This run uses the ASAP7 PDK with modified .lib files. The gates' delay, capacitance and power values were changed, so the results differ from those of the original ASAP7. The other PDK files (.lef, .gds, wire RC) are unchanged.

## config.mk

```make
export PLATFORM = asap7
export DESIGN_NAME = msdap_input_ctrl
export DESIGN_NICKNAME = d
export VERILOG_FILES = /design/src/rtl/msdap_pkg.sv /design/src/rtl/msdap_zero_detect.sv /design/src/rtl/msdap_input_ctrl.sv
export SDC_FILE = /design/constraint.sdc
export NUM_CORES = 1
export LEC_CHECK = 0
export ABC_CLOCK_PERIOD_IN_PS = 720
export BUFFER_PORTS_ARGS = -buffer_cell BUFx3_ASAP7_75t_R
export CORE_MARGIN = 1
export CORE_UTILIZATION = 55
export CORNER = TC
export DETAILED_ROUTE_END_ITERATION = 12
export GPL_TIMING_DRIVEN = 0
export HOLD_SLACK_MARGIN = 8.0
export PLACE_DENSITY = 0.84
export SYNTH_ARGS = -nofsm -noshare
export SYNTH_HDL_FRONTEND = slang
export SYNTH_SLANG_ARGS = --single-unit
export TC_NLDM_LIB_FILES = /design/modified/asap7sc7p5t_AO_RVT_TT_nldm_211120.lib /design/modified/asap7sc7p5t_INVBUF_RVT_TT_nldm_220122.lib /design/modified/asap7sc7p5t_OA_RVT_TT_nldm_211120.lib /design/modified/asap7sc7p5t_SIMPLE_RVT_TT_nldm_211120.lib /design/modified/asap7sc7p5t_SEQ_RVT_TT_nldm_220123.lib
```

## constraint.sdc

```tcl
# times in ps, capacitances in fF
create_clock -name i_dclk -period 720 [get_ports i_dclk]
set_clock_uncertainty 20 [all_clocks]
set_input_delay 0 -clock i_dclk [delete_from_list [all_inputs] [get_ports i_dclk]]
set_output_delay 0 -clock i_dclk [all_outputs]
set_load 2 [all_outputs]
```

## src/rtl/msdap_pkg.sv

```systemverilog
// Shared types and default sizing for the MSDAP input-side controller.
package msdap_pkg;

  localparam int DEF_DATA_W     = 16;
  localparam int DEF_RJ_COUNT   = 16;
  localparam int DEF_COEF_COUNT = 512;
  localparam int DEF_XDEPTH     = 256;
  localparam int DEF_ZERO_RUN   = 800;

  localparam int DEF_RJ_AW   = $clog2(DEF_RJ_COUNT);
  localparam int DEF_COEF_AW = $clog2(DEF_COEF_COUNT);
  localparam int DEF_X_AW    = $clog2(DEF_XDEPTH);
  localparam int DEF_ZC_W    = $clog2(DEF_ZERO_RUN + 1);

  typedef enum logic [3:0] {
    ST_INIT       = 4'd0,
    ST_WAIT_RJ    = 4'd1,
    ST_READ_RJ    = 4'd2,
    ST_WAIT_COEF  = 4'd3,
    ST_READ_COEF  = 4'd4,
    ST_WAIT_INPUT = 4'd5,
    ST_WORKING    = 4'd6,
    ST_CLEARING   = 4'd7,
    ST_SLEEPING   = 4'd8
  } state_t;

  function automatic int max_int(input int a, input int b);
    return (a > b) ? a : b;
  endfunction

endpackage

```

## src/rtl/msdap_zero_detect.sv

```systemverilog
// Saturating run-length counter of all-zero stereo samples; requests sleep
// on the sample that completes the run.
module msdap_zero_detect
  import msdap_pkg::*;
#(
  parameter int ZERO_RUN = DEF_ZERO_RUN
) (
  input  logic i_clk,
  input  logic i_rst,
  input  logic i_sample_valid,
  input  logic i_is_zero,
  input  logic i_rst_cnt,
  output logic o_sleep_req
);

  localparam int ZC_W = $clog2(ZERO_RUN + 1);
  localparam logic [ZC_W-1:0] ZC_LAST = ZC_W'(ZERO_RUN - 1);
  localparam logic [ZC_W-1:0] ZC_FULL = ZC_W'(ZERO_RUN);

  logic [ZC_W-1:0] r_zero_cnt;

  always_ff @(posedge i_clk) begin
    if (i_rst || i_rst_cnt) begin
      r_zero_cnt <= '0;
    end else if (i_sample_valid) begin
      if (!i_is_zero)
        r_zero_cnt <= '0;
      else if (r_zero_cnt != ZC_FULL)
        r_zero_cnt <= r_zero_cnt + ZC_W'(1);
    end
  end

  // Combinational so the FSM can leave WORKING on the very sample that completes the run
  assign o_sleep_req = i_sample_valid && i_is_zero && (r_zero_cnt >= ZC_LAST);

endmodule

```

## src/rtl/msdap_input_ctrl.sv

```systemverilog
// MSDAP input controller: loads Rj and coefficient memories, then streams
// stereo samples into the circular X buffer with sleep and flush handling.
//
// state       | meaning
// INIT        | zero-sweep X after clear
// WAIT_RJ     | wait for frame to start Rj load
// READ_RJ     | store RJ_COUNT words into Rj memory
// WAIT_COEF   | wait for frame to start coefficient load
// READ_COEF   | store COEF_COUNT words into coefficient memory
// WAIT_INPUT  | wait for frame to start sample stream
// WORKING     | store every stereo sample, strobe compute engine
// CLEARING    | zero-sweep X after flush
// SLEEPING    | zero run detected, drop zero samples
module msdap_input_ctrl
  import msdap_pkg::*;
#(
  parameter int DATA_W     = DEF_DATA_W,
  parameter int RJ_COUNT   = DEF_RJ_COUNT,
  parameter int COEF_COUNT = DEF_COEF_COUNT,
  parameter int XDEPTH     = DEF_XDEPTH,
  parameter int ZERO_RUN   = DEF_ZERO_RUN
) (
  input  logic                          i_dclk,
  input  logic                          i_clear,
  input  logic                          i_frame,
  input  logic                          i_flush,
  input  logic                          i_s2p_valid,
  input  logic [DATA_W-1:0]             i_parallel_l,
  input  logic [DATA_W-1:0]             i_parallel_r,
  output logic                          o_in_ready,
  output logic [3:0]                    o_state,
  output logic                          o_rj_we,
  output logic [$clog2(RJ_COUNT)-1:0]   o_rj_addr,
  output logic                          o_coef_we,
  output logic [$clog2(COEF_COUNT)-1:0] o_coef_addr,
  output logic [DATA_W-1:0]             o_cfg_wdata,
  output logic                          o_x_we,
  output logic [$clog2(XDEPTH)-1:0]     o_x_addr,
  output logic [DATA_W-1:0]             o_xl_wdata,
  output logic [DATA_W-1:0]             o_xr_wdata,
  output logic                          o_sample_strobe,
  output logic                          o_sleep_flag
);

  localparam int RJ_AW   = $clog2(RJ_COUNT);
  localparam int COEF_AW = $clog2(COEF_COUNT);
  localparam int X_AW    = $clog2(XDEPTH);
  localparam int IDX_W   = max_int(max_int(RJ_AW, COEF_AW), X_AW);

  localparam logic [IDX_W-1:0] RJ_LAST   = IDX_W'(RJ_COUNT - 1);
  localparam logic [IDX_W-1:0] COEF_LAST = IDX_W'(COEF_COUNT - 1);
  localparam logic [IDX_W-1:0] X_LAST    = IDX_W'(XDEPTH - 1);

  state_t              r_state, w_state_nxt;
  logic [IDX_W-1:0]    r_idx, w_idx_nxt;
  logic [X_AW-1:0]     r_wptr, w_wptr_nxt;
  logic                r_in_ready;
  logic                r_rj_we, w_rj_we_nxt;
  logic [RJ_AW-1:0]    r_rj_addr, w_rj_addr_nxt;
  logic                r_coef_we, w_coef_we_nxt;
  logic [COEF_AW-1:0]  r_coef_addr, w_coef_addr_nxt;
  logic [DATA_W-1:0]   r_cfg_wdata, w_cfg_wdata_nxt;
  logic                r_x_we, w_x_we_nxt;
  logic [X_AW-1:0]     r_x_addr, w_x_addr_nxt;
  logic [DATA_W-1:0]   r_xl_wdata, w_xl_wdata_nxt;
  logic [DATA_W-1:0]   r_xr_wdata, w_xr_wdata_nxt;
  logic                r_strobe, w_strobe_nxt;

  logic w_streaming;
  logic w_flush_go;
  logic w_sample;
  logic w_is_zero;
  logic w_zc_rst;
  logic w_sleep_req;

  assign w_streaming = (r_state == ST_WORKING) || (r_state == ST_SLEEPING);
  assign w_flush_go  = i_flush && w_streaming;
  assign w_sample    = i_s2p_valid && w_streaming && !i_flush;
  assign w_is_zero   = (i_parallel_l == '0) && (i_parallel_r == '0);
  assign w_zc_rst    = w_flush_go || (r_state == ST_CLEARING);

  msdap_zero_detect #(
    .ZERO_RUN (ZERO_RUN)
  ) u_zero_detect (
    .i_clk          (i_dclk),
    .i_rst          (i_clear),
    .i_sample_valid (w_sample),
    .i_is_zero      (w_is_zero),
    .i_rst_cnt      (w_zc_rst),
    .o_sleep_req    (w_sleep_req)
  );

  always_ff @(posedge i_dclk) begin
    if (i_clear)
      r_state <= ST_INIT;
    else
      r_state <= w_state_nxt;
  end

  always_comb begin
    w_state_nxt     = r_state;
    w_idx_nxt       = r_idx;
    w_wptr_nxt      = r_wptr;
    w_rj_we_nxt     = 1'b0;
    w_rj_addr_nxt   = r_rj_addr;
    w_coef_we_nxt   = 1'b0;
    w_coef_addr_nxt = r_coef_addr;
    w_cfg_wdata_nxt = r_cfg_wdata;
    w_x_we_nxt      = 1'b0;
    w_x_addr_nxt    = r_x_addr;
    w_xl_wdata_nxt  = r_xl_wdata;
    w_xr_wdata_nxt  = r_xr_wdata;
    w_strobe_nxt    = 1'b0;

    unique case (r_state)
      ST_INIT, ST_CLEARING: begin
        w_x_we_nxt     = 1'b1;
        w_x_addr_nxt   = r_idx[X_AW-1:0];
        w_xl_wdata_nxt = '0;
        w_xr_wdata_nxt = '0;
        if (r_idx == X_LAST) begin
          w_idx_nxt   = '0;
          w_wptr_nxt  = '0;
          w_state_nxt = (r_state == ST_INIT) ? ST_WAIT_RJ : ST_WAIT_INPUT;
        end else begin
          w_idx_nxt = r_idx + IDX_W'(1);
        end
      end

      ST_WAIT_RJ: begin
        if (i_frame) begin
          w_idx_nxt   = '0;
          w_state_nxt = ST_READ_RJ;
        end
      end

      ST_READ_RJ: begin
        if (i_s2p_valid) begin
          w_rj_we_nxt     = 1'b1;
          w_rj_addr_nxt   = r_idx[RJ_AW-1:0];
          w_cfg_wdata_nxt = i_parallel_l;
          if (r_idx == RJ_LAST) begin
            w_idx_nxt   = '0;
            w_state_nxt = ST_WAIT_COEF;
          end else begin
            w_idx_nxt = r_idx + IDX_W'(1);
          end
        end
      end

      ST_WAIT_COEF: begin
        if (i_frame) begin
          w_idx_nxt   = '0;
          w_state_nxt = ST_READ_COEF;
        end
      end

      ST_READ_COEF: begin
        if (i_s2p_valid) begin
          w_coef_we_nxt   = 1'b1;
          w_coef_addr_nxt = r_idx[COEF_AW-1:0];
          w_cfg_wdata_nxt = i_parallel_l;
          if (r_idx == COEF_LAST) begin
            w_idx_nxt   = '0;
            w_wptr_nxt  = '0;
            w_state_nxt = ST_WAIT_INPUT;
          end else begin
            w_idx_nxt = r_idx + IDX_W'(1);
          end
        end
      end

      ST_WAIT_INPUT: begin
        if (i_frame)
          w_state_nxt = ST_WORKING;
      end

      ST_WORKING, ST_SLEEPING: begin
        if (w_flush_go) begin
          w_idx_nxt   = '0;
          w_state_nxt = ST_CLEARING;
        end else if (w_sample && !((r_state == ST_SLEEPING) && w_is_zero)) begin
          // In SLEEPING only a nonzero sample reaches here, and it wakes the stream
          w_x_we_nxt     = 1'b1;
          w_x_addr_nxt   = r_wptr;
          w_xl_wdata_nxt = i_parallel_l;
          w_xr_wdata_nxt = i_parallel_r;
          w_strobe_nxt   = 1'b1;
          w_wptr_nxt     = r_wptr + X_AW'(1);
          w_state_nxt    = w_sleep_req ? ST_SLEEPING : ST_WORKING;
        end
      end

      default: w_state_nxt = ST_INIT;
    endcase
  end

  always_ff @(posedge i_dclk) begin
    if (i_clear) begin
      r_idx       <= '0;
      r_wptr      <= '0;
      r_in_ready  <= 1'b0;
      r_rj_we     <= 1'b0;
      r_rj_addr   <= '0;
      r_coef_we   <= 1'b0;
      r_coef_addr <= '0;
      r_cfg_wdata <= '0;
      r_x_we      <= 1'b0;
      r_x_addr    <= '0;
      r_xl_wdata  <= '0;
      r_xr_wdata  <= '0;
      r_strobe    <= 1'b0;
    end else begin
      r_idx       <= w_idx_nxt;
      r_wptr      <= w_wptr_nxt;
      r_in_ready  <= (r_state != ST_INIT) && (r_state != ST_CLEARING);
      r_rj_we     <= w_rj_we_nxt;
      r_rj_addr   <= w_rj_addr_nxt;
      r_coef_we   <= w_coef_we_nxt;
      r_coef_addr <= w_coef_addr_nxt;
      r_cfg_wdata <= w_cfg_wdata_nxt;
      r_x_we      <= w_x_we_nxt;
      r_x_addr    <= w_x_addr_nxt;
      r_xl_wdata  <= w_xl_wdata_nxt;
      r_xr_wdata  <= w_xr_wdata_nxt;
      r_strobe    <= w_strobe_nxt;
    end
  end

  assign o_in_ready      = r_in_ready;
  assign o_state         = r_state;
  assign o_rj_we         = r_rj_we;
  assign o_rj_addr       = r_rj_addr;
  assign o_coef_we       = r_coef_we;
  assign o_coef_addr     = r_coef_addr;
  assign o_cfg_wdata     = r_cfg_wdata;
  assign o_x_we          = r_x_we;
  assign o_x_addr        = r_x_addr;
  assign o_xl_wdata      = r_xl_wdata;
  assign o_xr_wdata      = r_xr_wdata;
  assign o_sample_strobe = r_strobe;
  assign o_sleep_flag    = (r_state == ST_SLEEPING);

endmodule

```

## asap7_excerpts/config.mk

```make
# Some lines of asap7/config.mk
# A value set with ?= is a default, which the design's own settings replace.
export DONT_USE_CELLS          = *x1p*_ASAP7* *xp*_ASAP7*
export DONT_USE_CELLS          += SDF* ICG*
export PLACE_DENSITY ?= 0.60
export MIN_ROUTING_LAYER       ?= M2
export MIN_CLK_ROUTING_LAYER   ?= M4
export MAX_ROUTING_LAYER       ?= M7
```

## asap7_excerpts/tech.lef

```lef
# Some lines of asap7/lef/asap7_tech_1x_201209.lef
LAYER M1
  TYPE ROUTING ;
  DIRECTION VERTICAL ;
  PITCH 0.036 ;
  WIDTH 0.018 ;
END M1
LAYER M2
  TYPE ROUTING ;
  DIRECTION HORIZONTAL ;
  WIDTH 0.018 ;
  PITCH 0.045 0.036 ;
END M2
LAYER M3
  TYPE ROUTING ;
  DIRECTION VERTICAL ;
  PITCH 0.036 ;
  WIDTH 0.018 ;
END M3
LAYER M4
  TYPE ROUTING ;
  DIRECTION HORIZONTAL ;
  PITCH 0.048 ;
  WIDTH 0.024 ;
END M4
LAYER M5
  TYPE ROUTING ;
  DIRECTION VERTICAL ;
  PITCH 0.048 ;
  WIDTH 0.024 ;
END M5
LAYER M6
  TYPE ROUTING ;
  DIRECTION HORIZONTAL ;
  PITCH 0.064 ;
  WIDTH 0.032 ;
END M6
LAYER M7
  TYPE ROUTING ;
  DIRECTION VERTICAL ;
  PITCH 0.064 ;
  WIDTH 0.032 ;
  TYPE ROUTING ;
  DIRECTION VERTICAL ;
END M7
# Some lines of asap7/lef/asap7sc7p5t_28_R_1x_220121a.lef
SITE asap7sc7p5t
  CLASS CORE ;
  SIZE 0.054 BY 0.270 ;
END asap7sc7p5t
```

## asap7_excerpts/setRC.tcl

```tcl
# Some lines of asap7/setRC.tcl
# kohm/um and fF/um, for estimates until the routed wires are extracted.
set_layer_rc -layer M2 -resistance 4.62311E-02 -capacitance 1.84542E-01
set_layer_rc -layer M3 -resistance 3.63251E-02 -capacitance 1.53955E-01
set_layer_rc -layer M4 -resistance 2.03083E-02 -capacitance 1.89434E-01
set_layer_rc -layer M5 -resistance 1.93005E-02 -capacitance 1.71593E-01
set_layer_rc -layer M6 -resistance 1.18619E-02 -capacitance 1.76146E-01
set_layer_rc -layer M7 -resistance 1.25311E-02 -capacitance 1.47030E-01
set_wire_rc -signal -resistance 3.23151E-02 -capacitance 1.73323E-01
set_wire_rc -clock -resistance 5.13971E-02 -capacitance 1.44549E-01
```

## asap7_excerpts/modified/cells.lib

```liberty
/* modified .lib: these are not the original PDK's values */
/* Excerpt of the modified library that the flow read. It holds, for a selection of cell families,
   the type with the most instances after synthesis of run 1. Some cells of the worst setup path
   after synthesis of run 1 are included. Some of that path's arcs have their delay table, with only
   the index points near the path's slews and loads. Where several tables fit an arc's edges, the
   slowest sets its delay; tables that set no delay on this path are left out. Further tables are
   examples, with their first few index points only. Units and nominal conditions, the same in each
   file, are given once. Everything else is left out. */
/* /design/modified/asap7sc7p5t_AO_RVT_TT_nldm_211120.lib (modified) */
library (asap7sc7p5t_AO_RVT_TT_nldm_211120) {
  delay_model : table_lookup;
  capacitive_load_unit (1,ff);
  leakage_power_unit : "1pW";
  time_unit : "1ps";
  voltage_unit : "1V";
  nom_voltage : 0.7;
  lu_table_template (delay_template_7x7_x1) {
    variable_1 : input_net_transition;
    variable_2 : total_output_net_capacitance;
  }
  cell (AO21x1_ASAP7_75t_R) {
    area : 0.08748;
    leakage_power () {
      value : 52.1732;
    }
    pin (Y) {
      direction : output;
      function : "(A1 * A2) + (B)";
      max_capacitance : 46.08;
    }
    pin (A1) {
      direction : input;
      capacitance : 0.583826;
      rise_capacitance : 0.583826;
      fall_capacitance : 0.574853;
    }
    pin (A2) {
      direction : input;
      capacitance : 0.598521;
      rise_capacitance : 0.598521;
      fall_capacitance : 0.59809;
    }
    pin (B) {
      direction : input;
      capacitance : 0.599274;
      rise_capacitance : 0.592735;
      fall_capacitance : 0.599274;
    }
  }
  cell (AOI21x1_ASAP7_75t_R) {
    area : 0.11664;
    pin (Y) {
      direction : output;
      function : "(!A1 * !B) + (!A2 * !B)";
      max_capacitance : 23.04;
      timing () {
        related_pin : "A1";
        timing_sense : negative_unate;
        timing_type : combinational;
        cell_rise (delay_template_7x7_x1) {
          index_1 ("10, 20");
          index_2 ("0.36, 0.72, 1.44");
          values ( \
            "8.81575, 10.2325, 12.9973", \
            "10.5576, 12.2632, 15.3356" \
          );
        }
      }
    }
    pin (A1) {
      direction : input;
      capacitance : 1.16815;
      rise_capacitance : 1.15377;
      fall_capacitance : 1.16815;
    }
    pin (A2) {
      direction : input;
      capacitance : 1.01145;
      rise_capacitance : 1.01145;
      fall_capacitance : 1.01059;
    }
    pin (B) {
      direction : input;
      capacitance : 1.19109;
      rise_capacitance : 1.19109;
      fall_capacitance : 1.18902;
    }
  }
}
/* /design/modified/asap7sc7p5t_INVBUF_RVT_TT_nldm_220122.lib (modified) */
library (asap7sc7p5t_INVBUF_RVT_TT_nldm_211120) {
  lu_table_template (delay_template_7x7_x1) {
    variable_1 : input_net_transition;
    variable_2 : total_output_net_capacitance;
  }
  power_lut_template (power_template_7x7_x1) {
    variable_1 : input_transition_time;
    variable_2 : total_output_net_capacitance;
  }
  cell (BUFx2_ASAP7_75t_R) {
    area : 0.0729;
    leakage_power () {
      value : 92.7697;
    }
    pin (Y) {
      direction : output;
      function : "A";
      max_capacitance : 92.16;
    }
    pin (A) {
      direction : input;
      capacitance : 0.400709;
      rise_capacitance : 0.400709;
      fall_capacitance : 0.400672;
    }
  }
  cell (BUFx3_ASAP7_75t_R) {
    area : 0.08748;
    pin (Y) {
      direction : output;
      function : "A";
      max_capacitance : 92.16;
      timing () {
        related_pin : "A";
        timing_sense : positive_unate;
        timing_type : combinational;
        cell_fall (delay_template_7x7_x1) {
          index_1 ("20, 40, 80");
          index_2 ("2.88, 5.76, 11.52");
          values ( \
            "15.7537, 18.1823, 22.4095", \
            "19.8624, 22.3716, 26.7249", \
            "25.5499, 28.2055, 32.7077" \
          );
        }
      }
    }
    pin (A) {
      direction : input;
      capacitance : 0.472193;
      rise_capacitance : 0.472193;
      fall_capacitance : 0.472174;
    }
  }
  cell (INVx1_ASAP7_75t_R) {
    area : 0.04374;
    leakage_power () {
      value : 34.788;
    }
    pin (Y) {
      direction : output;
      function : "!A";
      max_capacitance : 46.08;
      timing () {
        related_pin : "A";
        timing_sense : negative_unate;
        timing_type : combinational;
        cell_rise (delay_template_7x7_x1) {
          index_1 ("5, 10, 20");
          index_2 ("0.72, 1.44, 2.88");
          values ( \
            "5.11129, 7.28253, 11.5259", \
            "6.43753, 8.59577, 12.8115", \
            "8.57897, 11.2988, 15.6618" \
          );
        }
      }
      internal_power () {
        related_pin : "A";
        rise_power (power_template_7x7_x1) {
          index_1 ("5, 10, 20");
          index_2 ("0.72, 1.44");
          values ( \
            "0.0923978, 0.0948153", \
            "0.0883401, 0.0906209", \
            "0.0869174, 0.0883591" \
          );
        }
      }
    }
    pin (A) {
      direction : input;
      capacitance : 0.576533;
      rise_capacitance : 0.576533;
      fall_capacitance : 0.576272;
    }
  }
}
/* /design/modified/asap7sc7p5t_OA_RVT_TT_nldm_211120.lib (modified) */
library (asap7sc7p5t_OA_RVT_TT_nldm_211120) {
  lu_table_template (delay_template_7x7_x1) {
    variable_1 : input_net_transition;
    variable_2 : total_output_net_capacitance;
  }
  power_lut_template (power_template_7x7_x1) {
    variable_1 : input_transition_time;
    variable_2 : total_output_net_capacitance;
  }
  cell (OA211x2_ASAP7_75t_R) {
    area : 0.11664;
    leakage_power () {
      value : 110.912;
    }
    pin (Y) {
      direction : output;
      function : "(A1 * B * C) + (A2 * B * C)";
      max_capacitance : 92.16;
      timing () {
        related_pin : "B";
        timing_sense : positive_unate;
        timing_type : combinational;
        when : "(A1 * A2 * C)";
        cell_fall (delay_template_7x7_x1) {
          index_1 ("10, 20, 40");
          index_2 ("1.44, 2.88");
          values ( \
            "21.3645, 23.7093", \
            "23.2788, 25.6122", \
            "27.6821, 29.9847" \
          );
        }
      }
      internal_power () {
        related_pin : "C";
        when : "(!A1 * A2 * B)";
        rise_power (power_template_7x7_x1) {
          index_1 ("5, 10");
          index_2 ("1.44, 2.88, 5.76");
          values ( \
            "0.22259, 0.229902, 0.239243", \
            "0.220259, 0.227735, 0.237718" \
          );
        }
      }
    }
    pin (A1) {
      direction : input;
      capacitance : 0.502735;
      rise_capacitance : 0.497617;
      fall_capacitance : 0.502735;
    }
    pin (A2) {
      direction : input;
      capacitance : 0.532415;
      rise_capacitance : 0.532151;
      fall_capacitance : 0.532415;
    }
    pin (B) {
      direction : input;
      capacitance : 0.405626;
      rise_capacitance : 0.405626;
      fall_capacitance : 0.399175;
    }
    pin (C) {
      direction : input;
      capacitance : 0.416588;
      rise_capacitance : 0.416588;
      fall_capacitance : 0.407732;
    }
  }
}
/* /design/modified/asap7sc7p5t_SIMPLE_RVT_TT_nldm_211120.lib (modified) */
library (asap7sc7p5t_SIMPLE_RVT_TT_nldm_211120) {
  lu_table_template (delay_template_7x7_x1) {
    variable_1 : input_net_transition;
    variable_2 : total_output_net_capacitance;
  }
  cell (AND3x1_ASAP7_75t_R) {
    area : 0.08748;
    leakage_power () {
      value : 45.342;
    }
    pin (Y) {
      direction : output;
      function : "(A * B * C)";
      max_capacitance : 46.08;
      timing () {
        related_pin : "A";
        timing_sense : positive_unate;
        timing_type : combinational;
        cell_rise (delay_template_7x7_x1) {
          index_1 ("5, 10, 20");
          index_2 ("0.72, 1.44, 2.88");
          values ( \
            "11.6087, 13.6134, 17.0417", \
            "12.2955, 14.3252, 17.7142", \
            "13.8145, 15.7859, 19.2083" \
          );
        }
      }
    }
    pin (A) {
      direction : input;
      capacitance : 0.465906;
      rise_capacitance : 0.465391;
      fall_capacitance : 0.465906;
    }
    pin (B) {
      direction : input;
      capacitance : 0.436882;
      rise_capacitance : 0.436882;
      fall_capacitance : 0.42747;
    }
    pin (C) {
      direction : input;
      capacitance : 0.436309;
      rise_capacitance : 0.436309;
      fall_capacitance : 0.426029;
    }
  }
  cell (NAND2x1_ASAP7_75t_R) {
    area : 0.08748;
    leakage_power () {
      value : 52.9166;
    }
    pin (Y) {
      direction : output;
      function : "(!A) + (!B)";
      max_capacitance : 46.08;
      timing () {
        related_pin : "A";
        timing_sense : negative_unate;
        timing_type : combinational;
        cell_rise (delay_template_7x7_x1) {
          index_1 ("5, 10, 20");
          index_2 ("0.72, 1.44");
          values ( \
            "7.57528, 9.73915", \
            "8.82752, 11.0624", \
            "11.498, 13.6908" \
          );
        }
      }
    }
    pin (A) {
      direction : input;
      capacitance : 0.693128;
      rise_capacitance : 0.693128;
      fall_capacitance : 0.66778;
    }
    pin (B) {
      direction : input;
      capacitance : 0.693232;
      rise_capacitance : 0.69219;
      fall_capacitance : 0.693232;
    }
  }
  cell (NOR2x1_ASAP7_75t_R) {
    area : 0.08748;
    leakage_power () {
      value : 58.2646;
    }
    pin (Y) {
      direction : output;
      function : "(!A * !B)";
      max_capacitance : 46.08;
      timing () {
        related_pin : "A";
        timing_sense : negative_unate;
        timing_type : combinational;
        cell_rise (delay_template_7x7_x1) {
          index_1 ("5, 10, 20");
          index_2 ("0.72, 1.44");
          values ( \
            "5.31779, 6.92535", \
            "6.17932, 7.79957", \
            "7.54718, 9.3501" \
          );
        }
      }
    }
    pin (A) {
      direction : input;
      capacitance : 0.710966;
      rise_capacitance : 0.684258;
      fall_capacitance : 0.710966;
    }
    pin (B) {
      direction : input;
      capacitance : 0.722198;
      rise_capacitance : 0.722198;
      fall_capacitance : 0.720444;
    }
  }
  cell (OR3x1_ASAP7_75t_R) {
    area : 0.08748;
    leakage_power () {
      value : 49.3933;
    }
    pin (Y) {
      direction : output;
      function : "(A) + (B) + (C)";
      max_capacitance : 46.08;
      timing () {
        related_pin : "A";
        timing_sense : positive_unate;
        timing_type : combinational;
        cell_fall (delay_template_7x7_x1) {
          index_1 ("10, 20, 40");
          index_2 ("1.44, 2.88, 5.76");
          values ( \
            "27.3432, 32.6721, 41.9436", \
            "29.9186, 35.241, 44.5192", \
            "34.9166, 40.2965, 49.5497" \
          );
        }
      }
    }
    pin (A) {
      direction : input;
      capacitance : 0.514613;
      rise_capacitance : 0.514613;
      fall_capacitance : 0.512788;
    }
    pin (B) {
      direction : input;
      capacitance : 0.481164;
      rise_capacitance : 0.471316;
      fall_capacitance : 0.481164;
    }
    pin (C) {
      direction : input;
      capacitance : 0.481413;
      rise_capacitance : 0.470647;
      fall_capacitance : 0.481413;
    }
  }
  cell (XNOR2x2_ASAP7_75t_R) {
    area : 0.16038;
    leakage_power () {
      value : 111.172;
    }
    pin (Y) {
      direction : output;
      function : "(A * B) + (!A * !B)";
      max_capacitance : 92.16;
      timing () {
        related_pin : "A";
        timing_sense : positive_unate;
        timing_type : combinational;
        when : "B";
        cell_rise (delay_template_7x7_x1) {
          index_1 ("5, 10, 20");
          index_2 ("1.44, 2.88");
          values ( \
            "11.8424, 13.8409", \
            "12.4668, 14.4651", \
            "13.6825, 15.6742" \
          );
        }
      }
    }
    pin (A) {
      direction : input;
      capacitance : 0.826757;
      rise_capacitance : 0.823134;
      fall_capacitance : 0.826757;
    }
    pin (B) {
      direction : input;
      capacitance : 0.799296;
      rise_capacitance : 0.799296;
      fall_capacitance : 0.710404;
    }
  }
}
/* /design/modified/asap7sc7p5t_SEQ_RVT_TT_nldm_220123.lib (modified) */
library (asap7sc7p5t_SEQ_RVT_TT_nldm_220123) {
  lu_table_template (delay_template_7x7) {
    variable_1 : input_net_transition;
    variable_2 : total_output_net_capacitance;
  }
  power_lut_template (passive_power_template_7x1) {
    variable_1 : input_transition_time;
  }
  cell (DFFHQNx1_ASAP7_75t_R) {
    area : 0.2916;
    leakage_power () {
      value : 114.868;
    }
    pin (QN) {
      direction : output;
      function : "IQN";
      max_capacitance : 46.08;
      timing () {
        related_pin : "CLK";
        timing_sense : non_unate;
        timing_type : rising_edge;
        cell_fall (delay_template_7x7) {
          index_1 ("5, 10, 20");
          index_2 ("0.72, 1.44");
          values ( \
            "39.495, 44.0473", \
            "41.0077, 45.5589", \
            "43.8538, 48.4063" \
          );
        }
      }
    }
    pin (CLK) {
      direction : input;
      capacitance : 0.403526;
      rise_capacitance : 0.403297;
      fall_capacitance : 0.403526;
      internal_power () {
        when : "(!D * !QN)";
        fall_power (passive_power_template_7x1) {
          index_1 ("5, 10, 20");
          values ( \
            "0.751726, 0.747231, 0.739503" \
          );
        }
      }
    }
    pin (D) {
      direction : input;
      capacitance : 0.474999;
      rise_capacitance : 0.474999;
      fall_capacitance : 0.47235;
    }
    ff (IQN,IQNN) {
      clocked_on : "CLK";
      next_state : "!D";
    }
  }
}
```

The following results are with the modified .lib, not the original.
Cells and area after synthesis of run 1, for the excerpt's cell types

Instances and area:

| library cell     | number | area of all instances (um^2) |
|---|---|---|
| INVx1            | 108    | 4.724 |
| DFFHQNx1         | 105    | 30.618 |
| OA211x2          | 71     | 8.281 |
| BUFx2            | 53     | 3.864 |
| AND3x1           | 48     | 4.199 |
| OR3x1            | 40     | 3.499 |
| AO21x1           | 32     | 2.799 |
| AOI21x1          | 22     | 2.566 |
| NOR2x1           | 17     | 1.487 |
| NAND2x1          | 16     | 1.400 |
| XNOR2x2          | 4      | 0.642 |
| BUFx3            | 3      | 0.262 |
| other types (20) | 142    | 15.571 |
| total            | 661    | 79.913 |

Slew, load and delay along the worst setup path after synthesis of run 1

No wires, ideal clock.

Path kind: reg-to-reg
Launch clock arrival: 0.0 ps

Arcs:

| library cell | timing arc | transitions | input slew (ps) | output load (fF) | arc delay (ps) | output arrival (ps) |
|---|---|---|---|---|---|---|
| DFFHQNx1     | CLK->QN    | rise->fall  | 0.0             | 1.21             | 41.1           | 41.1 |
| BUFx3        | A->Y       | fall->fall  | 20.0            | 6.47             | 18.7           | 59.8 |
| OR3x1        | A->Y       | fall->fall  | 12.4            | 2.50             | 31.9           | 91.7 |
| AO21x1       | A2->Y      | fall->fall  | 21.4            | 2.94             | 29.9           | 121.6 |
| AO32x1       | B1->Y      | fall->fall  | 22.4            | 1.07             | 32.5           | 154.1 |
| OA211x2      | B->Y       | fall->fall  | 13.2            | 0.40             | 20.3           | 174.4 |
| BUFx2        | A->Y       | fall->fall  | 7.0             | 5.28             | 17.3           | 191.6 |
| AO21x1       | A1->Y      | fall->fall  | 14.3            | 1.17             | 22.8           | 214.4 |
| AOI21x1      | A1->Y      | fall->rise  | 12.0            | 0.48             | 9.6            | 224.0 |

Arrival: 224.0 ps
Data required time: 681.8 ps
Slack: 457.8 ps

The following results are with the modified .lib, not the original.
==> results of run 1 <==
-- worst max-delay path, delay by kind of cell (launching register included) --
family / cells / cell delay, ps
buffers and inverters: 5 / 98
AND/OR/NAND/NOR: 3 / 59
flip-flops: 1 / 54
AO/OA/AOI/OAI: 2 / 46
-- logic make-up (layout without fill, tap and decap cells) --
kind of cell | Yosys count | count (layout) | share of synthesized area, %
flops | 105 | 105 | 38.3
xor+xnor | 7 | 7 | 1.40
compound gates | 205 | 205 | 28.7
buf+inv | 164 | 480 | 11.1
simple gates | 180 | 180 | 20.5
-- cells in the final DEF, fill, tap and decap left out, drive strengths merged, types with 3 or more instances in the layout --
master  count
OA21       48
OR5         5
XNOR2       4
AO22        3
DFFHQN    105
AND3       48
BUF       368
AND2       19
XOR2        3
OA211      71
OR3        40
AO21       33
OAI21      11
OR4        16
AO221       7
NAND2      16
AO32        5
NOR2       17
AOI21      22
OR2         8
INV       112
AND5        3
AND4        7
-- per-layer routing --
metal  track usage, %  wire (um)  vias to the layer above
M7                  0          0                        -
M6                  0          0                        2
M5               5.41        130                        2
M4               3.78        314                      130
M3               30.3       1210                      716
M2               28.9        698                     3971
M1                  -          -                     2913
-- per-stage QoR --
step	power, mW	hold WS, ps	util (%)	setup slack (ps)
after floorplan	0.445	-12.1	-	458
after global placement	0.491	-1.50	64.9	443
after detailed placement	0.495	-1.43	64.9	439
after CTS	0.580	3.70	74.9	435
after global routing	0.602	8.44	75.5	421
final	0.588	9.95	75.5	429
-- synthesized netlist by cell type (14+ instances only) --
master                number  area share (%)
INVx1_ASAP7_75t_R        108             5.9
DFFHQNx1_ASAP7_75t_R     105              38
OA211x2_ASAP7_75t_R       71              10
BUFx2_ASAP7_75t_R         53             4.8
AND3x1_ASAP7_75t_R        48             5.3
OA21x2_ASAP7_75t_R        48             6.1
OR3x1_ASAP7_75t_R         40             4.4
AO21x1_ASAP7_75t_R        32             3.5
AOI21x1_ASAP7_75t_R       22             3.2
AND2x2_ASAP7_75t_R        19             2.1
NOR2x1_ASAP7_75t_R        17             1.9
NAND2x1_ASAP7_75t_R       16             1.8
OR4x1_ASAP7_75t_R         14             1.8
-- how the worst max path moves through the flow --
| stage | endpoint | slack (ps) | depth (start not counted) |
|---|---|---|---|
| 6_report | o_xr_wdata[7] | 429 | 10 |
| 5_1_grt | o_xr_wdata[13] | 421 | 10 |
| 4_1_cts | o_xr_wdata[14] | 435 | 10 |
| 3_5_place_dp | r_wptr[7] | 439 | 8 |
| 3_3_place_gp | r_wptr[7] | 443 | 8 |
| 2_1_floorplan | r_wptr[7] | 458 | 8 |
-- layout make-up --
type	instances	area share [%]
clock inverter	4	0.298
sequential	105	28.5
clock buffer	11	1.07
multi-input combinational	392	37.6
tap	88	2.39
buffer	56	3.84
timing repair buffer	301	21.9
inverter	108	4.39
-- sequential cells by signal, indices dropped and copies added (netlist names) --
name                      flops
o_xl_wdata                   16
o_rj_addr                     4
o_cfg_wdata                  16
o_x_we                        1
r_idx                         9
o_in_ready                    1
u_zero_detect.r_zero_cnt     10
o_coef_addr                   9
o_coef_we                     1
o_xr_wdata                   16
o_sample_strobe               1
r_wptr                        8
o_rj_we                       1
o_state                       4
o_x_addr                      8
-- what timing repair did --
action                     4_1_cts  5_1_grt
gates resized for setup          0        0
setup endpoints to repair        0        0
hold buffers                   176       12
hold endpoints to repair       103       17
setup buffers                    0        0
-- power groups by stage --
stage,Combinational (mW),Sequential (mW),Clock [mW]
global placement,0.202,0.289,0
CTS,0.222,0.281,0.0767
global route,0.238,0.282,0.0824
detailed placement,0.205,0.290,0
floorplan,0.156,0.289,0
finish,0.229,0.281,0.0778
==> results.rst, run 1 <==
.. list-table::
   :header-rows: 1

   * - Metric
     - Value
   * - Run status
     - finished clean
   * - Cell breakdown of the critical path
     - BUFx2, NAND2x1, OR3x1, INVx1, AO21x2, BUFx3, BUFx2, AND3x1, OA21x2, BUFx2
   * - Count of max-cap constraint violations
     - 0
   * - H-tree lvl count
     - 3
   * - Diodes inserted
     - 0
   * - Effective utilization at floorplan
     - 56.1%
   * - Most Frequent Cell on Critical Path
     - BUFx2_ASAP7_75t_R
   * - FF-to-FF setup slack
     - 429 ps
   * - Worst Path Class, Setup
     - flop to flop
   * - Die height
     - 14.1 um
   * - Maximum number of buffers from clock root to sink
     - 2
   * - Synth cell types
     - 32
   * - Relative max-transition margin
     - 80.3%
   * - Post-placement cell area
     - slightly above 90 um^2
   * - Post-detailed-placement half-perimeter wirelength
     - 1440 um
   * - Power share of the combinational group
     - 39.0%
   * - GRT overflow
     - 0
   * - End point of the worst hold path
     - u_zero_detect.r_zero_cnt[1]
   * - Kind of end point of the critical path
     - flop
   * - Max rail drop VDD
     - approximately 0.0016 V
   * - Syn. warnings
     - 1
   * - Die area
     - 197 um^2
   * - Share of the clock period used by the worst path after layout
     - 40.4%
   * - Share of synthesized area occupied by flip-flops and latches
     - between 30% and 40%
   * - Fraction of layout instances using a drive strength above 1
     - 54.2%
   * - Drt initial violations
     - 160
   * - Final critical path time including I/O delays and setup
     - 291 ps
   * - Number of fillers in the final layout
     - slightly below 600
   * - Largest incremental delay on the critical path
     - between 50 and 60 ps
   * - Design area
     - 108 um^2
   * - Maximum number of pins on one net before global-route repair
     - 17
   * - Power share of the sequential group
     - 47.8%
   * - Max-slew violation count
     - 0
   * - Largest fanout on the critical path
     - 10
   * - Sw Ratio
     - a little under a third
   * - Part of the total power dissipated in the clock network
     - 13.2%
   * - Vias in the first global route
     - approximately 7,100
   * - Synthesized netlist net count
     - 698
   * - Detailed-route DRC error count
     - 0
   * - Layout Area Growth over Synthesis
     - 34.6%
   * - Critical path origin
     - o_state[1]
   * - Total internal power
     - around 0.41 mW
   * - Source of the worst hold timing path
     - i_flush
   * - LEAKAGE
     - 69.1 nW
   * - Measured slew at the worst slew-check pin
     - 62.9 ps
   * - Number of placed I/O pins
     - between 100 and 150
   * - Number of cells on the worst reg-to-reg path
     - 10
   * - Core outline area
     - 142 um^2
   * - Reg2Reg Capture Point
     - o_xr_wdata[7]
   * - Routed via count
     - a little under 8,000
   * - Main synth FF type
     - DFFHQNx1_ASAP7_75t_R
   * - Worst-skew pair later-pin latency
     - 41 ps
   * - Clock sink total
     - 105
   * - Number of buffers inserted during clock tree synthesis
     - 9
   * - Worst EP required
     - roughly 730 ps
   * - Port buffer count
     - 113
   * - Final setup violation count
     - 0
   * - Setup repair after global routing missed its margin
     - false
   * - Number of placement rows
     - 44
   * - Final Hold Violating Endpoints
     - 0
   * - Hold WC Path Type
     - primary input to flop
   * - Detailed Route WL
     - 2360 um
   * - Last weighted congestion value of the routability-driven placer
     - 0.579
   * - Clock slew seen by the registers of the worst setup and hold paths
     - 17 ps
   * - Detailed-route vias per instance
     - 7.26
   * - Crit path DAT
     - 302 ps
   * - Register Area
     - approximately 30 um^2
   * - Critical register-to-register path startpoint
     - o_state[1]
   * - Number of nets still failing antenna checks after routing
     - 0
   * - Synthesized netlist cell count
     - 661
   * - First-pass GRT wire length
     - 3560 um
   * - Mean area per synthesized cell
     - roughly 0.12 um^2
   * - Multi-input gate area in the final layout
     - 40.4 um^2
   * - Die Wd
     - 14.1 um
   * - Final TNS setup
     - 0 ps
   * - Synth Register Bits
     - 105
   * - Overall routing resource usage
     - 14.1%
   * - Share of flip-flops with an asynchronous set or reset after synthesis
     - 0%
   * - Detailed-router iteration count before antenna repair
     - 4
   * - Sw Pwr
     - 0.181 mW
   * - Max frequency
     - 3440 MHz
   * - Post-route insts no fill
     - 1,065
   * - Worst Hold Depth
     - 8
   * - Buffer cell driving the clock tree root
     - BUFx4_ASAP7_75t_R
   * - Instance count after placement with tap cells included
     - 862
   * - Power density of the placed cells
     - around 5500 nW/um^2
   * - Total number of nets in the final design
     - between 1,000 and 1,500
   * - CTS tree
     - done
   * - Master of the slowest instance on the critical path
     - DFFHQNx1_ASAP7_75t_R
   * - Cell area after synthesis
     - 79.9 um^2
   * - Worst Setup Start Kind
     - flop
   * - Wire length per cell
     - roughly 2.2 um
Power figures use the tool's default switching activity.
==> run 2, diff against run 1 <==
--- a/config.mk
+++ b/config.mk
@@ -5,15 +5,16 @@
 export SDC_FILE = /design/constraint.sdc
 export NUM_CORES = 1
 export LEC_CHECK = 0
-export ABC_CLOCK_PERIOD_IN_PS = 720
+export ABC_AREA = 1
+export ABC_CLOCK_PERIOD_IN_PS = 240
 export BUFFER_PORTS_ARGS = -buffer_cell BUFx3_ASAP7_75t_R
 export CORE_MARGIN = 1
-export CORE_UTILIZATION = 55
+export CORE_UTILIZATION = 52
 export CORNER = TC
 export DETAILED_ROUTE_END_ITERATION = 12
 export GPL_TIMING_DRIVEN = 0
 export HOLD_SLACK_MARGIN = 8.0
-export PLACE_DENSITY = 0.84
+export PLACE_DENSITY = 0.83
 export SYNTH_ARGS = -nofsm -noshare
 export SYNTH_HDL_FRONTEND = slang
 export SYNTH_SLANG_ARGS = --single-unit
==> constraint.sdc (replaced) <==
# times in ps, capacitances in fF
create_clock -name i_dclk -period 240 [get_ports i_dclk]
set_clock_uncertainty 20 [all_clocks]
set_input_delay 0 -clock i_dclk [delete_from_list [all_inputs] [get_ports i_dclk]]
set_output_delay 0 -clock i_dclk [all_outputs]
set_load 2 [all_outputs]
The following results are with the modified .lib, not the original.
==> run 2 against run 1 <==
  * Cell area is 10% higher
  * Count of clock-buffer cells in the layout stayed put
  * Sequential power is 150% higher
  * First-iteration DRC count is 11% lower
  * Final cell count is 14% higher
  * Total power is 93% higher
  * Sequential share of layout area is 2.7 points lower
  * Largest power group unchanged
  * Global-route usage is 2.8 points lower
==> results.rst, run 2 <==
.. list-table::
   :header-rows: 1

   * - Metric
     - Value
   * - Run status
     - finished clean
   * - Number of nets still failing antenna checks after routing
     - 0 (unchanged)
   * - Overall routing resource usage
     - 11.3% (-2.8 points)
   * - CTS tree
     - done
   * - Main synth FF type
     - DFFHQNx1_ASAP7_75t_R
   * - Die area
     - 223 um^2 (+13%)
   * - Share of flip-flops with an asynchronous set or reset after synthesis
     - 0% (unchanged)
   * - H-tree lvl count
     - 3 (unchanged)
   * - Max frequency
     - 4230 MHz (+23%)
   * - Syn. warnings
     - 1 (unchanged)
   * - Die Wd
     - 14.9 um (+6.2%)
   * - Maximum number of buffers from clock root to sink
     - 2 (unchanged)
   * - Largest fanout on the critical path
     - 10 (unchanged)
   * - Synth Register Bits
     - 105 (unchanged)
   * - Fraction of layout instances using a drive strength above 1
     - 48.6% (-5.6 points)
   * - Sw Ratio
     - 23.0% (-7.8 points)
   * - Total internal power
     - 0.876 mW (+120%)
   * - Synthesized netlist net count
     - 785 (+12%)
   * - Count of max-cap constraint violations
     - 0 (unchanged)
   * - Most frequent cell after synthesis
     - NOR2x1_ASAP7_75t_R
   * - Most common cell after layout, fill and taps aside
     - BUFx2_ASAP7_75t_R
   * - Core Util, Final
     - 72.8% (-2.7 points)
   * - Post-detailed-placement half-perimeter wirelength
     - 1280 um (-11%)
   * - Master of the slowest instance on the critical path
     - DFFHQNx1_ASAP7_75t_R
   * - Share of synthesized area occupied by flip-flops and latches
     - 35.2% (-3.1 points)
   * - Synthesized netlist cell count
     - 748 (+13%)
   * - Wire length per cell
     - 1.89 um (-15%)
   * - Source of the worst hold timing path
     - i_parallel_l[15]
   * - Max rail drop VDD
     - 0.00333 V (+110%)
   * - Sw Pwr
     - 0.262 mW (+44%)
   * - Synth cell types
     - 25 (-22%)
   * - Core outline area
     - 163 um^2 (+15%)
   * - Measured slew at the worst slew-check pin
     - 49.8 ps (-13.2 ps)
   * - Layout Area Growth over Synthesis
     - 36.6%
   * - Top area cells in the synthesized netlist
     - DFFHQNx1_ASAP7_75t_R 35%, NOR2x1_ASAP7_75t_R 15%, OAI21x1_ASAP7_75t_R 7.4%, INVx1_ASAP7_75t_R 7.3%, OA21x2_ASAP7_75t_R 6.3%
   * - Fin Hold WS
     - 10.9 ps (+0.916 ps)
   * - Drt initial violations
     - 143 (-11%)
   * - Proportion of netlist area held by the largest area contributor
     - 35.2% (-3.1 points)
   * - Last weighted congestion value of the routability-driven placer
     - 0.576 (-0.64%)
   * - Detailed-route vias per instance
     - 6.28 (-14%)
   * - Commonest cells in the synthesized netlist
     - 147 x NOR2x1_ASAP7_75t_R, 146 x INVx1_ASAP7_75t_R, 105 x DFFHQNx1_ASAP7_75t_R, 61 x NAND2x1_ASAP7_75t_R, 55 x OAI21x1_ASAP7_75t_R
   * - Number of cells on the worst reg-to-reg path
     - 12 (+2)
   * - Kind of end point of the critical path
     - flop
   * - Diodes inserted
     - 0 (unchanged)
   * - Clock slew seen by the registers of the worst setup and hold paths
     - 19 ps (+2 ps)
   * - Total number of nets in the final design
     - 1,149 (+14%)
   * - Effective utilization at floorplan
     - 53.3% (-2.8 points)
   * - Number of placement rows
     - 47 (+6.8%)
   * - Maximum number of pins on one net before global-route repair
     - 18 (+1)
   * - Part of the total power dissipated in the clock network
     - 21.4% (+8.2 points)
   * - Kind of cell adding the most delay to the critical path
     - simple AND/OR/NAND/NOR gates
   * - Port buffer count
     - 114 (+0.88%)
   * - Number of placed I/O pins
     - 116 (unchanged)
   * - Buffer cell driving the clock tree root
     - BUFx4_ASAP7_75t_R
   * - Detailed-route DRC error count
     - 0 (unchanged)
   * - Max-slew violation count
     - 0 (unchanged)
   * - First-pass GRT wire length
     - 3290 um (-7.5%)
   * - GRT overflow
     - 0 (unchanged)
   * - Power share of the sequential group
     - 61.2% (+13 points)
   * - Top Layer Used
     - M7
   * - Number of buffers inserted during clock tree synthesis
     - 9 (unchanged)
   * - Cell area after synthesis
     - 86.9 um^2 (+8.8%)
   * - End point of the worst hold path
     - o_xl_wdata[15]
   * - Power density of the placed cells
     - 9590 nW/um^2 (+75%)
   * - Cell breakdown of the critical path
     - INVx2, NOR2x1, AND2x2, NOR2x2, INVx3, NAND2x2, NOR2x2, NOR2x2, NAND2x2, BUFx3, OAI21x1, NOR2x1
   * - Vias in the first global route
     - 6,921 (-2.7%)
   * - Worst Path Class, Setup
     - flop to flop
   * - Final critical path time including I/O delays and setup
     - 236 ps (-54.3 ps)
   * - Most Frequent Cell on Critical Path
     - NOR2x2_ASAP7_75t_R
   * - Largest incremental delay on the critical path
     - 57 ps (+2 ps)
   * - Worst Hold Depth
     - 9 (+1)
   * - Critical register-to-register path startpoint
     - o_state[0]
   * - DRT M2 WL
     - 774 um (+11%)
   * - FF-to-FF setup slack
     - 4 ps (-426 ps)
   * - Final TNS setup
     - 0 ps (unchanged)
   * - Final Hold Violating Endpoints
     - 0 (unchanged)
   * - Mean area per synthesized cell
     - 0.116 um^2 (-3.9%)
   * - Reg2Reg Capture Point
     - o_xr_wdata[12]
   * - Worst EP required
     - 253 ps (-479 ps)
   * - Power share of the combinational group
     - 17.4% (-22 points)
   * - Crit path DAT
     - 249 ps (-53 ps)
   * - Clock sink total
     - 105 (unchanged)
   * - Die height
     - 14.9 um (+6.2%)
   * - Area leader, netlist
     - DFFHQNx1_ASAP7_75t_R
   * - Worst-skew pair later-pin latency
     - 40 ps (about the same)
   * - Hold WC Path Type
     - primary input to flop
   * - Final setup violation count
     - 0 (unchanged)
   * - Relative max-transition margin
     - 84.4% (+4.1 points)
   * - Share of the clock period used by the worst path after layout
     - 98.5% (+58 points)
   * - Detailed Route WL
     - 2280 um (-3.0%)
   * - Commonest cells after routing, fill and taps aside
     - 261 x BUFx2_ASAP7_75t_R, 147 x NOR2x1_ASAP7_75t_R, 146 x INVx1_ASAP7_75t_R, 125 x BUFx3_ASAP7_75t_R, 105 x DFFHQNx1_ASAP7_75t_R
   * - Worst Setup Start Kind
     - flop
   * - Routed wl M4
     - 242 um (-23%)
   * - Critical path buffer and inverter count
     - 3 (-2)
   * - Routed via count
     - 7,607 (-1.6%)
   * - M3 WL post-DR
     - 1200 um (-0.91%)
   * - Detailed-router iteration count before antenna repair
     - 4 (unchanged)
   * - LEAKAGE
     - 77.5 nW (+12%)
[run 2: cell type report]
class | count | area [um^2]
inverters | 149 | 6.59
clock buffers | 11 | 1.14
repair buffers | 353 | 27.5
plain buffers | 35 | 2.74
clock inverters | 5 | 0.437
well taps | 94 | 2.74
fillers | 719 | 44.4
flip-flops and latches | 105 | 30.6
multi-input cells | 459 | 47.0
[run 2: how the worst max path moves through the flow]
stage | start | to | slack, ps | depth (start not counted)
2_1_floorplan | o_state[0] | r_wptr[3] | 29 | 12
3_3_place_gp | o_state[0] | o_x_we | 6 | 11
3_5_place_dp | o_state[3] | o_x_we | 7 | 11
4_1_cts | o_state[0] | o_x_we | 7 | 11
5_1_grt | o_state[0] | o_xr_wdata[12] | -4 | 12
6_report | o_state[0] | o_xr_wdata[12] | 4 | 12
[run 2: cells by family (layout without fill, tap and decap cells)]
family / count (synthesis) / in the layout / synth area share (%)
DFF: 105 / 105 / 35.2
xor gates and xnor gates: 9 / 9 / 1.66
AOI/OAI and AO/OA: 148 / 148 / 18.7
buffers and inverters: 184 / 553 / 10.7
and+or+nand+nor: 302 / 302 / 33.8
[run 2: timing repair]
action,in CTS,in global routing
endpoints found under the setup margin,0,40
hold endpoints to repair,104,13
setup buffers,0,4
gates resized for setup,0,1
hold buffers,196,39
[run 2: worst register-to-register path: stages, from the launching register on]
cell and delay (ps):
DFFHQNx1_ASAP7_75t_R 57, INVx2_ASAP7_75t_R 13, NOR2x1_ASAP7_75t_R 8, AND2x2_ASAP7_75t_R 11, NOR2x2_ASAP7_75t_R 12, INVx3_ASAP7_75t_R 12
NAND2x2_ASAP7_75t_R 10, NOR2x2_ASAP7_75t_R 13, NOR2x2_ASAP7_75t_R 9, NAND2x2_ASAP7_75t_R 17, BUFx3_ASAP7_75t_R 27, OAI21x1_ASAP7_75t_R 11
NOR2x1_ASAP7_75t_R 9
[run 2: per-stage QoR]
step | power (mW) | area (um^2) | setup WS, ps | std cells
global placement | 0.861 | 99.6 | 6.38 | 956
global route | 1.16 | 119 | -3.55 | 1211
finish | 1.14 | 119 | 3.71 | 1211
CTS | 1.12 | 115 | 6.78 | 1168
floorplan | 0.828 | 86.9 | 28.7 | 748
detailed placement | 0.862 | 99.6 | 6.79 | 956
[run 2: metal layers]
layer  up-vias  GRT usage, %
M1        3021             -
M2        3961          24.5
M3         536          24.3
M4          81          3.07
M5           6          2.78
M6           2             0
M7           -             0
[run 2: power by group through the flow]
stage	registers [mW]	logic (mW)	clock network, mW
2_1_floorplan	0.722	0.106	0
5_1_grt	0.695	0.206	0.258
3_5_place_dp	0.722	0.140	0
6_report	0.696	0.198	0.244
4_1_cts	0.697	0.181	0.241
3_3_place_gp	0.722	0.139	0
==> run 3, diff against run 2 <==
--- a/config.mk
+++ b/config.mk
@@ -6,15 +6,16 @@
 export NUM_CORES = 1
 export LEC_CHECK = 0
 export ABC_AREA = 1
-export ABC_CLOCK_PERIOD_IN_PS = 240
+export ABC_CLOCK_PERIOD_IN_PS = 255
 export BUFFER_PORTS_ARGS = -buffer_cell BUFx3_ASAP7_75t_R
 export CORE_MARGIN = 1
-export CORE_UTILIZATION = 52
+export CORE_UTILIZATION = 55
 export CORNER = TC
 export DETAILED_ROUTE_END_ITERATION = 12
 export GPL_TIMING_DRIVEN = 0
 export HOLD_SLACK_MARGIN = 8.0
-export PLACE_DENSITY = 0.83
+export PLACE_DENSITY = 0.84
+export REMOVE_ABC_BUFFERS = 1
 export SYNTH_ARGS = -nofsm -noshare
 export SYNTH_HDL_FRONTEND = slang
 export SYNTH_SLANG_ARGS = --single-unit
==> constraint.sdc (replaced) <==
# times in ps, capacitances in fF
create_clock -name i_dclk -period 255 [get_ports i_dclk]
set_clock_uncertainty 20 [all_clocks]
set_input_delay 0 -clock i_dclk [delete_from_list [all_inputs] [get_ports i_dclk]]
set_output_delay 0 -clock i_dclk [all_outputs]
set_load 2 [all_outputs]
The following results are with the modified .lib, not the original.
==> run 3 against run 2 <==
  * Critical path depth decreased by 2
  * Routed wire length decreased by 6.0%
  * Sequential power decreased by 5.5%
  * Final cell count shrank 1.7%
  * Fmax down 3.7%
  * Flip-flop and latch count unchanged
  * Non-clock buffer count is 24 lower
  * Clock power decreased by 9.0%
  * Largest power group unchanged
==> results.rst, run 3 (synthesis results as in run 2) <==
.. list-table::
   :header-rows: 1

   * - Metric
     - Value
   * - Run status
     - finished clean
   * - Final setup violation count
     - 0 (unchanged)
   * - Number of placed I/O pins
     - 116 (unchanged)
   * - Total number of nets in the final design
     - 1,130 (-1.7%)
   * - Maximum number of buffers from clock root to sink
     - 2 (unchanged)
   * - Relative max-transition margin
     - 64.2% (-20 points)
   * - Master of the slowest instance on the critical path
     - DFFHQNx1_ASAP7_75t_R
   * - Final critical path time including I/O delays and setup
     - 245 ps (+9.01 ps)
   * - Maximum number of pins on one net before global-route repair
     - 39 (+21)
   * - Largest incremental delay on the critical path
     - 53 ps (-4 ps)
   * - Worst Setup Start Kind
     - flop
   * - Measured slew at the worst slew-check pin
     - 115 ps (+64.8 ps)
   * - Detailed-route DRC error count
     - 0 (unchanged)
   * - Number of fillers in the final layout
     - 678 (-5.7%)
   * - Max rail drop VDD
     - 0.00335 V (+0.73%)
   * - Commonest cells after routing, fill and taps aside
     - 224 x BUFx2_ASAP7_75t_R, 146 x NOR2x1_ASAP7_75t_R, 145 x INVx1_ASAP7_75t_R, 130 x BUFx3_ASAP7_75t_R, 105 x DFFHQNx1_ASAP7_75t_R
   * - Worst Setup Slack, final
     - 9.71 ps (+5.99 ps)
   * - Core outline area
     - 156 um^2 (-4.6%)
   * - Largest fanout on the critical path
     - 13 (+3)
   * - Worst-skew pair later-pin latency
     - 41 ps (about the same)
   * - Critical register-to-register path startpoint
     - o_state[3]
   * - Count of max-cap constraint violations
     - 0 (unchanged)
   * - Critical path origin
     - o_state[3]
   * - Detailed Route WL
     - 2150 um (-6.0%)
   * - Number of nets still failing antenna checks after routing
     - 0 (unchanged)
   * - CTS tree
     - done
   * - Effective utilization at floorplan
     - 55.9% (+2.6 points)
   * - First-pass GRT wire length
     - 3130 um (-4.8%)
   * - Drt initial violations
     - 124 (-13%)
   * - Most common cell after layout, fill and taps aside
     - BUFx2_ASAP7_75t_R
   * - Critical path buffer and inverter count
     - 2 (-1)
   * - Number of placement rows
     - 46 (-2.1%)
   * - Die Wd
     - 14.6 um (-2.4%)
   * - Source of the worst hold timing path
     - i_parallel_l[5]
   * - Wire length per cell
     - 1.80 um (-4.3%)
   * - Buffer cell driving the clock tree root
     - BUFx4_ASAP7_75t_R
   * - H-tree lvl count
     - 3 (unchanged)
   * - Share of the clock period used by the worst path after layout
     - 96.2% (-2.3 points)
   * - Core Util, Final
     - 76.3% (+3.6 points)
   * - Layout Area Growth over Synthesis
     - 36.7% (about the same)
   * - LEAKAGE
     - 78.6 nW (+1.4%)
   * - Cell breakdown of the critical path
     - BUFx3, AND2x2, AND2x2, NOR2x1, AND3x1, NAND2x1, NAND2x2, INVx1, NOR2x1, OA21x2
   * - DRT M2 WL
     - 739 um (-4.5%)
   * - Die height
     - 14.6 um (-2.4%)
   * - Final Hold Violating Endpoints
     - 0 (unchanged)
   * - Kind of end point of the critical path
     - flop
   * - Port buffer count
     - 115 (+0.88%)
   * - M3 WL post-DR
     - 1130 um (-5.8%)
   * - Fin Hold WS
     - 9.46 ps (-1.40 ps)
   * - Number of buffers inserted during clock tree synthesis
     - 9 (unchanged)
   * - Setup repair after global routing missed its margin
     - false
   * - Crit path DAT
     - 256 ps (+7 ps)
   * - Die area
     - 212 um^2 (-4.7%)
   * - FF-to-FF setup slack
     - 10 ps (+6 ps)
   * - Worst EP required
     - 266 ps (+13 ps)
   * - Last weighted congestion value of the routability-driven placer
     - 0.543 (-5.6%)
   * - Worst Path Class, Setup
     - flop to flop
   * - Detailed-route vias per instance
     - 6.26 (-0.35%)
   * - Post-detailed-placement half-perimeter wirelength
     - 1090 um (-14%)
   * - Post-Place Setup Slack
     - -118 ps (-125 ps)
   * - Hold WC Path Type
     - primary input to flop
   * - Power density of the placed cells
     - 8990 nW/um^2 (-6.3%)
   * - Diodes inserted
     - 0 (unchanged)
   * - Clock slew seen by the registers of the worst setup and hold paths
     - 21 ps (+2 ps)
   * - Detailed-router iteration count before antenna repair
     - 3 (-1)
   * - Kind of cell adding the most delay to the critical path
     - simple AND/OR/NAND/NOR gates
   * - Overall routing resource usage
     - 11.4% (+0.039 points)
   * - Vias in the first global route
     - 6,839 (-1.2%)
   * - Fraction of layout instances using a drive strength above 1
     - 48.0% (-0.62 points)
   * - Routed wl M4
     - 187 um (-23%)
   * - GRT overflow
     - 0 (unchanged)
   * - Max-slew violation count
     - 0 (unchanged)
   * - Routed via count
     - 7,449 (-2.1%)
   * - Clock sink total
     - 105 (unchanged)
   * - Max frequency
     - 4080 MHz (-3.7%)
-- run 3: changes by cell type in the layout (fill, tap and decap cells not counted), sizes merged --
| cell | delta |
|---|---|
| NAND2 | +3 |
| NOR2 | +2 |
| BUF | -25 |
| INV | +1 |
-- run 3: cell type report --
type                       instances  area, um^2  area share (%)
clock inverter                     6       0.496           0.417
tap                               92        2.68            2.26
multi-input combinational        464        47.8            40.3
sequential                       105        30.6            25.8
timing repair buffer             364        29.5            24.8
clock buffer                      10        1.02           0.859
inverter                         149        6.63            5.58
-- run 3: through the flow --
stage | area, um^2 | instances | setup TNS, ps | total power [mW]
floorplan | 84.2 | 713 | -5479 | 0.786
global placement | 96.9 | 920 | -12382 | 0.821
detailed placement | 97.6 | 922 | -5614 | 0.808
CTS | 115 | 1148 | 0 | 1.05
global route | 119 | 1190 | 0 | 1.09
finish | 119 | 1190 | 0 | 1.07
-- run 3: path summary, 6_finish.rpt --
path / endpoint / cells past startpoint
max: r_idx[2] / 10
min: o_xl_wdata[5] / 9
max reg2reg: r_idx[2] / 10
min reg2reg: o_x_addr[0] / 2
-- run 3: routing by layer --
layer  up-vias  GRT usage [%]  part of all wire (%)
M1        2988              -                     -
M2        3945           23.8                    34
M3         421           25.2                    53
M4          87           2.13                   8.7
M5           4           3.66                   3.8
M6           4              0                     0
M7           -              0                  0.28
-- run 3: power by group --
part,switching (mW),total [mW],internal [mW]
Sequential,0.00529,0.658,0.653
Clock,0.152,0.222,0.0701
Combinational,0.0863,0.187,0.101
-- run 3: worst min-delay path, stage by stage --
cell	delay (ps)
BUFx2_ASAP7_75t_R	10
BUFx2_ASAP7_75t_R	11
BUFx2_ASAP7_75t_R	11
BUFx3_ASAP7_75t_R	10
BUFx2_ASAP7_75t_R	11
BUFx2_ASAP7_75t_R	11
INVx1_ASAP7_75t_R	5
OA21x2_ASAP7_75t_R	11
NOR2x1_ASAP7_75t_R	4
-- run 3: repair_timing --
action / CTS / global route
endpoints found under the hold margin: 105 / 10
setup buffers: 11 / 12
gates resized for setup: 7 / 2
setup endpoints to repair: 87 / 35
hold buffers: 194 / 30
gates cloned: 5 / 0
pin swaps: 4 / 1
